**src/rtl/glb_access_responder.sv**
```systemverilog
// GLB-side responder: arbitrates token-engine read/write requests onto a single-port
// SRAM macro, range-checks addresses and returns read data with a valid strobe.
module glb_access_responder #(
    parameter int ADDR_W        = 14,
    parameter int SRAM_LAT      = 1,
    parameter int MAX_WR_STREAK = 4
) (
    input  logic              clk,
    input  logic              rst_n,
    input  logic              glb_read_req,
    input  logic [31:0]       glb_read_addr,
    input  logic              glb_write_req,
    input  logic [31:0]       glb_write_addr,
    input  logic [3:0]        glb_write_web,
    input  logic [31:0]       glb_write_data,
    output logic              rd_gnt_o,
    output logic              wr_gnt_o,
    output logic [31:0]       glb_read_data_o,
    output logic              rd_valid_o,
    output logic              addr_err_o,
    output logic              sram_cs_o,
    output logic [3:0]        sram_web_o,
    output logic [ADDR_W-1:0] sram_addr_o,
    output logic [31:0]       sram_wdata_o,
    input  logic [31:0]       sram_rdata_i
);

    localparam int STREAK_W = $clog2(MAX_WR_STREAK + 1);

    typedef enum logic {
        LAST_RD,
        LAST_WR
    } arb_state_t;

    arb_state_t          state_q, state_d;
    logic [STREAK_W-1:0] streak_q, streak_d;
    logic                streak_at_max;
    logic                rd_gnt, wr_gnt;
    logic                rd_bad, wr_bad;
    logic [SRAM_LAT:0]   tag_v, tag_e;

    // Misaligned, or any bit set above the GLB word-address window.
    assign rd_bad = (glb_read_addr[1:0] != 2'b00) || ((glb_read_addr >> (ADDR_W + 2)) != 32'h0);
    assign wr_bad = (glb_write_addr[1:0] != 2'b00) || ((glb_write_addr >> (ADDR_W + 2)) != 32'h0);

    assign streak_at_max = (streak_q == STREAK_W'(MAX_WR_STREAK));

    always_comb begin
        rd_gnt   = 1'b0;
        wr_gnt   = 1'b0;
        state_d  = state_q;
        streak_d = streak_q;
        if (rst_n) begin
            if (glb_write_req && !(glb_read_req && streak_at_max)) begin
                wr_gnt = 1'b1;
            end else if (glb_read_req) begin
                rd_gnt = 1'b1;
            end

            if (rd_gnt) begin
                state_d = LAST_RD;
            end else if (wr_gnt) begin
                state_d = LAST_WR;
            end

            if (rd_gnt || !glb_read_req) begin
                streak_d = '0;
            end else if (wr_gnt && !streak_at_max) begin
                streak_d = streak_q + STREAK_W'(1);
            end
        end
    end

    assign rd_gnt_o = rd_gnt;
    assign wr_gnt_o = wr_gnt;

    always_ff @(posedge clk) begin
        if (!rst_n) begin
            state_q  <= LAST_RD;
            streak_q <= '0;
        end else begin
            state_q  <= state_d;
            streak_q <= streak_d;
        end
    end

    // Command stage: one SRAM command per grant, driven the cycle after the grant.
    always_ff @(posedge clk) begin
        if (!rst_n) begin
            sram_cs_o    <= 1'b0;
            sram_web_o   <= '1;
            sram_addr_o  <= '0;
            sram_wdata_o <= '0;
        end else begin
            sram_cs_o  <= (wr_gnt && !wr_bad) || (rd_gnt && !rd_bad);
            sram_web_o <= '1;
            if (wr_gnt) begin
                sram_addr_o  <= glb_write_addr[ADDR_W+1:2];
                sram_wdata_o <= glb_write_data;
                if (!wr_bad) begin
                    sram_web_o <= glb_write_web;
                end
            end else if (rd_gnt) begin
                sram_addr_o <= glb_read_addr[ADDR_W+1:2];
            end
        end
    end

    // Read-tag pipe: stage k is live in cycle T+1+k; the last stage samples the SRAM.
    always_ff @(posedge clk) begin
        if (!rst_n) begin
            tag_v           <= '0;
            tag_e           <= '0;
            rd_valid_o      <= 1'b0;
            glb_read_data_o <= '0;
            addr_err_o      <= 1'b0;
        end else begin
            tag_v      <= {tag_v[SRAM_LAT-1:0], rd_gnt};
            tag_e      <= {tag_e[SRAM_LAT-1:0], rd_gnt && rd_bad};
            rd_valid_o <= tag_v[SRAM_LAT];
            if (tag_v[SRAM_LAT]) begin
                glb_read_data_o <= tag_e[SRAM_LAT] ? 32'h0 : sram_rdata_i;
            end
            if ((wr_gnt && wr_bad) || (rd_gnt && rd_bad)) begin
                addr_err_o <= 1'b1;
            end
        end
    end

endmodule

```
**config.mk**
```make
export PLATFORM = asap7
export DESIGN_NAME = glb_access_responder
export DESIGN_NICKNAME = d
export VERILOG_FILES = /design/src/rtl/glb_access_responder.sv
export SDC_FILE = /design/constraint.sdc
export NUM_CORES = 1
export LEC_CHECK = 0
export BUFFER_PORTS_ARGS = -buffer_cell BUFx4_ASAP7_75t_R
export CORE_MARGIN = 1.5
export CORE_UTILIZATION = 35
export CORNER = TC
export CTS_BUF_LIST = BUFx4_ASAP7_75t_R BUFx8_ASAP7_75t_R
export DETAILED_ROUTE_END_ITERATION = 8
export GPL_TIMING_DRIVEN = 0
export SYNTH_ARGS = -nofsm -noshare
export SYNTH_HDL_FRONTEND = slang
export SYNTH_SLANG_ARGS = --single-unit
export TNS_END_PERCENT = 100
```
**constraint.sdc**
```tcl
# times in ps, capacitances in fF
create_clock -name clk -period 310 [get_ports clk]
set_input_delay 31 -clock clk [delete_from_list [all_inputs] [get_ports clk]]
set_output_delay 31 -clock clk [all_outputs]
set_load 2 [all_outputs]
```
# Word-level counts from Yosys, hierarchy flattened
# Index checks and enable logic that the tools add are counted.
[word_totals]
ff_bits = 92
output_inout_bits = 87
wordCells = 48
in_bits = 136
[classes]
eq_ne = 1
muxes = 10
n_reduce_logical = 24
n_addsub = 1
n_bitwise = 2
[op_table]
columns = ["operator", "n"]
rows = [
  ["nonzero test 32 bit", 2],
  ["two-way mux 32 bit", 1],
  ["two-way mux 14 bit", 2],
  ["logical AND 1 bit", 7],
  ["two-way mux 1 bit", 7],
  ["nonzero test 2 bit", 3],
  ["zero test 1 bit", 5],
  ["logical OR 1 bit", 5],
  ["adder 3 x 1 -> 3 bit (second input constant)", 1],
  ["== test 3 bit (second input constant)", 1],
  ["OR reduction 3 bit", 1],
  ["NOT 1 bit", 2],
  ["OR reduction 2 bit", 1],
]

# Longest topological paths before layout
[logic_depth]
ltp_word = 9
ltp_mapped = 6
depth_no_buf = 5

# Worst setup path before layout
# No wires, ideal clock.
[synth_timing]
path_kind = "reg-to-reg"
startpoint = "reg streak_q[2]"
endpoint = "reg sram_addr_o[10]"
n_path_buf = 2
required_time_ps = 290.0
setup_ps = 20.0
arrival_time_ps = 213.3
stages_incl_launch_ff = 7
slack_ps = 76.6
period_less_slack_ps = 233.4
cell_sequence = "DFFHQNx1 INVx1 AND4x1 BUFx3 BUFx2 OA21x2 OA31x2"
[synth_via]
elab_chain_len = 8
word_cells_on_any_way = 12
classes_between = "1 x eq/ne; 7 x mux; 4 x reduce/logical"
[synth_lines]
columns = ["item", "line", "text"]
rows = [
  ["start, declared", "36", "logic [STREAK_W-1:0] streak_q, streak_d;"],
  ["start signal, assigned", "83", "streak_q <= streak_d;"],
  ["== test 3 bit (*)", "46", "assign streak_at_max = (streak_q == STREAK_W'(MAX_WR_STREAK));"],
  ["logical AND 1 bit (*)", "54", "if (glb_write_req && !(glb_read_req && streak_at_max)) begin"],
  ["zero test 1 bit (*)", "54", ""],
  ["logical AND 1 bit (*)", "54", ""],
  ["two-way mux 1 bit", "54", ""],
  ["two-way mux 1 bit (2 in a row)", "53", "if (rst_n) begin"],
  ["two-way mux 14 bit / nonzero test 2 bit (equally long branches)", "-", ""],
  ["end signal, assigned", "98", "sram_addr_o <= glb_write_addr[ADDR_W+1:2];"],
  ["end signal, assigned", "104", "sram_addr_o <= glb_read_addr[ADDR_W+1:2];"],
  ["end, declared", "23", "output logic [ADDR_W-1:0] sram_addr_o,"],
]
# Mark *: on every way between the ends. The rest lies on a longest branch, timed or not. The select of a mux whose other input is x is not followed.
# A chain may end at the register's enable or synchronous reset.

# Final worst setup path
[layout_timing]
startpoint = "reg streak_q[1]"
endpoint = "out wr_gnt_o"
[layout_via]
elab_chain_len = 7
[layout_lines]
columns = ["item", "line", "text"]
rows = [
  ["== test 3 bit", "46", ""],
  ["logical AND 1 bit", "54", ""],
  ["zero test 1 bit", "54", ""],
  ["logical AND 1 bit", "54", ""],
  ["two-way mux 1 bit", "54", ""],
  ["two-way mux 1 bit (2 in a row)", "53", ""],
  ["end, declared", "17", "output logic wr_gnt_o,"],
]
# Every way passes these cells. The select of a mux whose other input is x is not followed.

==> summary.txt <==
Detailed routing
  – Post-route DRC: 0
  – WL per Instance: 2.06 um
  – Vias per cell: 6.13
  – Vias: 5,002
  – Detailed Route Iter0 Violations: 134
  – DR pass1 iterations: 3
  – Drt total wl: 1.68 mm
  – Post-DRT Antenna Nets: 0

Worst setup path
  – Worst endpoint required time: 279 ps
  – Reg-to-Reg End: sram_addr_o[13]$_SDFFE_PN0P_
  – Critical path class: reg -> out
  – Worst setup EP type: primary output
  – R2r setup slk: 55 ps
  – Worst Path Arrival: 259 ps
  – Crit path from: streak_q[1]$_SDFFE_PP0P_
  – FF-to-FF path depth: 6
  – CP Launch Type: register
  – R2R Path Start: streak_q[2]$_SDFFE_PP0P_
  – Critical path fanouts, max: 11

Yosys
  – Top cells by count, synth: INVx1 (94), DFFHQNx1 (92), AND2x2 (39), OA211x2 (35), AO22x1 (32)
  – Syn Nets: 580
  – Netlist cell types: 28
  – Top cell type's share of synthesized area: 45.4%
  – Syn Area/Cell: 0.133 um^2
  – Cells after Synth: 444
  – Post-synthesis sequential area ratio: 45.4%
  – Synth warn: 1
  – Register bit count reported by yosys: 92
  – Async SR Flop Fraction: 0%
  – Post-Syn Area: 59.1 um^2
  – Most common cell in the synthesized netlist: INVx1
  – Leading area contributor after synthesis: DFFHQNx1
  – Post-synth top flop: DFFHQNx1
  – Synth top area cells: DFFHQNx1 (45%), AO22x1 (7.1%), INVx1 (7.0%)

Power
  – Internal power: 0.000529 W
  – Clock power share: 25.8%
  – Seq pwr share: 52.0%
  – Leak: 91.2 nW
  – Switching power: 0.000184 W
  – VDD IR max: 2380 uV
  – Switching share of power: 25.8%
  – Comb power frac: 22.3%
  – PD cells: 8040 mW/mm^2

Min path
  – Hold_sp: sram_rdata_i[28]
  – Hold path depth: 3
  – Hold Path Class: in -> reg
  – Worst hold path endpoint: glb_read_data_o[28]$_SDFFE_PN0P_

STA
  – Fmax: 3450 MHz
  – Slew @ Worst Pin: 53.9 ps
  – Final Cycle Share: 93.4%
  – Relative slew slack: 83.2%
  – Setup Viol. Count Final: 0
  – Slew Limit Fails: 0
  – Post-layout min period: 290 ps
  – Final hold slack: 7.47 ps
  – Layout Skew: 4.09 ps
  – Setup TNS: 0 ps
  – Hold Violations, Final: 0
  – RSZ-0062 raised after global routing: no

Placement
  – Final Wtd Congestion: 0.542
  – Area after DPL: 84.5 um^2
  – HPWL Detailed: 1.36 mm
  – Placed cells: 760
  – I/O Buffers: 222

Finish
  – P&R area growth vs syn: 50.1%
  – Fin cells: 816
  – Fin area: 88.7 um^2
  – Antenna cell count: 0
  – Final Util: 53.9%
  – Share of cells above drive strength 1: 64.1%
  – Final nets: 853

CTS
  – CTS buffer count: 9
  – CTS Sinks: 92
  – Clk pin slew, worst setup/hold paths: 27 ps
  – Clock root cell: BUFx4
  – H-tree levels: 3
  – CTS tree: done
  – CTS Buffer Depth: 2
  – Clock Latency Late Sink: 65 ps

Die
  – Die Ht: 16.0 um
  – Site row count: 47
  – Initial core utilization: 35.9%
  – Core area: 164 um^2
  – Boundary Pins: 223
  – Die area: 256 um^2
  – DIE WIDTH: 16.0 um

GRT
  – Vias in the first global route: 4,944
  – First-pass GRT wire length: 2.59 mm
  – Grt ovf: 0
  – Total GRT Usage: 7.82%
  – Largest net degree at the start of global routing: 16

Run
  – Max-cap viol count: 0

Status
  – Outcome: finished clean
routing by layer:
metal  global-route usage (%)  vias to the layer above  wire (um)
M1                          -                     2029          -
M2                       16.7                     2529        657
M3                       12.9                      321        664
M4                       4.99                      123        216
M5                       4.38                        0        144
M6                          0                        0          0
M7                          0                        -          0
power by group through the flow:
stage	Sequential (W)	Clock, W	Combinational [W]
2_1_floorplan	0.000385	0	0.0000712
3_3_place_gp	0.000386	0	0.000151
5_1_grt	0.000371	0.000200	0.000166
4_1_cts	0.000371	0.000189	0.000161
3_5_place_dp	0.000386	0	0.000151
6_report	0.000371	0.000184	0.000159
flip-flops by register name, indices dropped and copies added, names as in the netlist:
name             cells
addr_err_o           1
tag_v                2
tag_e                2
streak_q             3
glb_read_data_o     32
sram_wdata_o        32
sram_web_o           4
sram_cs_o            1
sram_addr_o         14
rd_valid_o           1
worst max-delay path by stage:
| stage | end | slack [ps] |
|---|---|---|
| after floorplan | sram_addr_o[10]$_SDFFE_PN0P_ | 77 |
| after global placement | wr_gnt_o | 38 |
| after detailed placement | wr_gnt_o | 36 |
| after CTS | wr_gnt_o | 6 |
| after global routing | wr_gnt_o | 7 |
| final | wr_gnt_o | 20 |
repair_timing:
action,in CTS,in global routing
gates resized for setup,0,0
endpoints found under the setup margin,1,1
hold endpoints to repair,36,0
setup buffers,5,0
pin swaps,2,2
hold buffers,36,0
cloned,0,0
cell usage in the layout, fill, tap and decap left out, types with 2 or more instances in the layout:
| cell | synthesis | final |
|---|---|---|
| BUFx4 | 0 | 231 |
| BUFx2 | 27 | 63 |
| AO22x1 | 32 | 32 |
| INVx4 | 1 | 3 |
| BUFx6f | 2 | 2 |
| AND3x1 | 15 | 15 |
| OR4x1 | 9 | 9 |
| DFFHQNx1 | 92 | 92 |
| INVx1 | 94 | 94 |
| OR3x1 | 7 | 7 |
| AO21x2 | 29 | 29 |
| OA21x2 | 29 | 29 |
| INVx2 | 1 | 5 |
| BUFx3 | 2 | 7 |
| OA211x2 | 35 | 35 |
| OA31x2 | 14 | 14 |
| AO21x1 | 4 | 4 |
| NAND2x1 | 2 | 2 |
| AND2x2 | 39 | 39 |
logic make-up (layout without fill, tap and decap cells):
| group | Yosys count | count (layout) | synth area share [%] |
|---|---|---|---|
| AO/OA/AOI/OAI | 147 | 147 | 30.9 |
| XOR/XNOR | 1 | 1 | 0.271 |
| buffers and inverters | 128 | 406 | 11.8 |
| flip-flops | 92 | 92 | 45.4 |
| AND/OR/NAND/NOR | 76 | 76 | 11.6 |
worst max-delay path, stage by stage (launching register included):
cell      delay [ps]
DFFHQNx1          59
INVx1             16
OR4x2             50
NAND2x2           19
INVx4             16
BUFx4             32
stage by stage:
step	total power, W	setup WS [ps]
after global placement	0.000537	37.6
after global routing	0.000737	7.16
final	0.000713	20.3
after floorplan	0.000456	76.6
after CTS	0.000721	5.54
after detailed placement	0.000537	35.9
cell type report:
| cell class | instances | area, um^2 |
|---|---|---|
| well taps | 94 | 2.74 |
| inverters | 96 | 4.26 |
| flip-flops and latches | 92 | 26.8 |
| clock buffers | 9 | 0.919 |
| fillers | 835 | 75.8 |
| repair buffers | 263 | 25.7 |
| multi-input cells | 224 | 25.3 |
| clock inverters | 7 | 0.510 |
| plain buffers | 31 | 2.43 |
No activity file was read; power rests on OpenSTA's default activity.
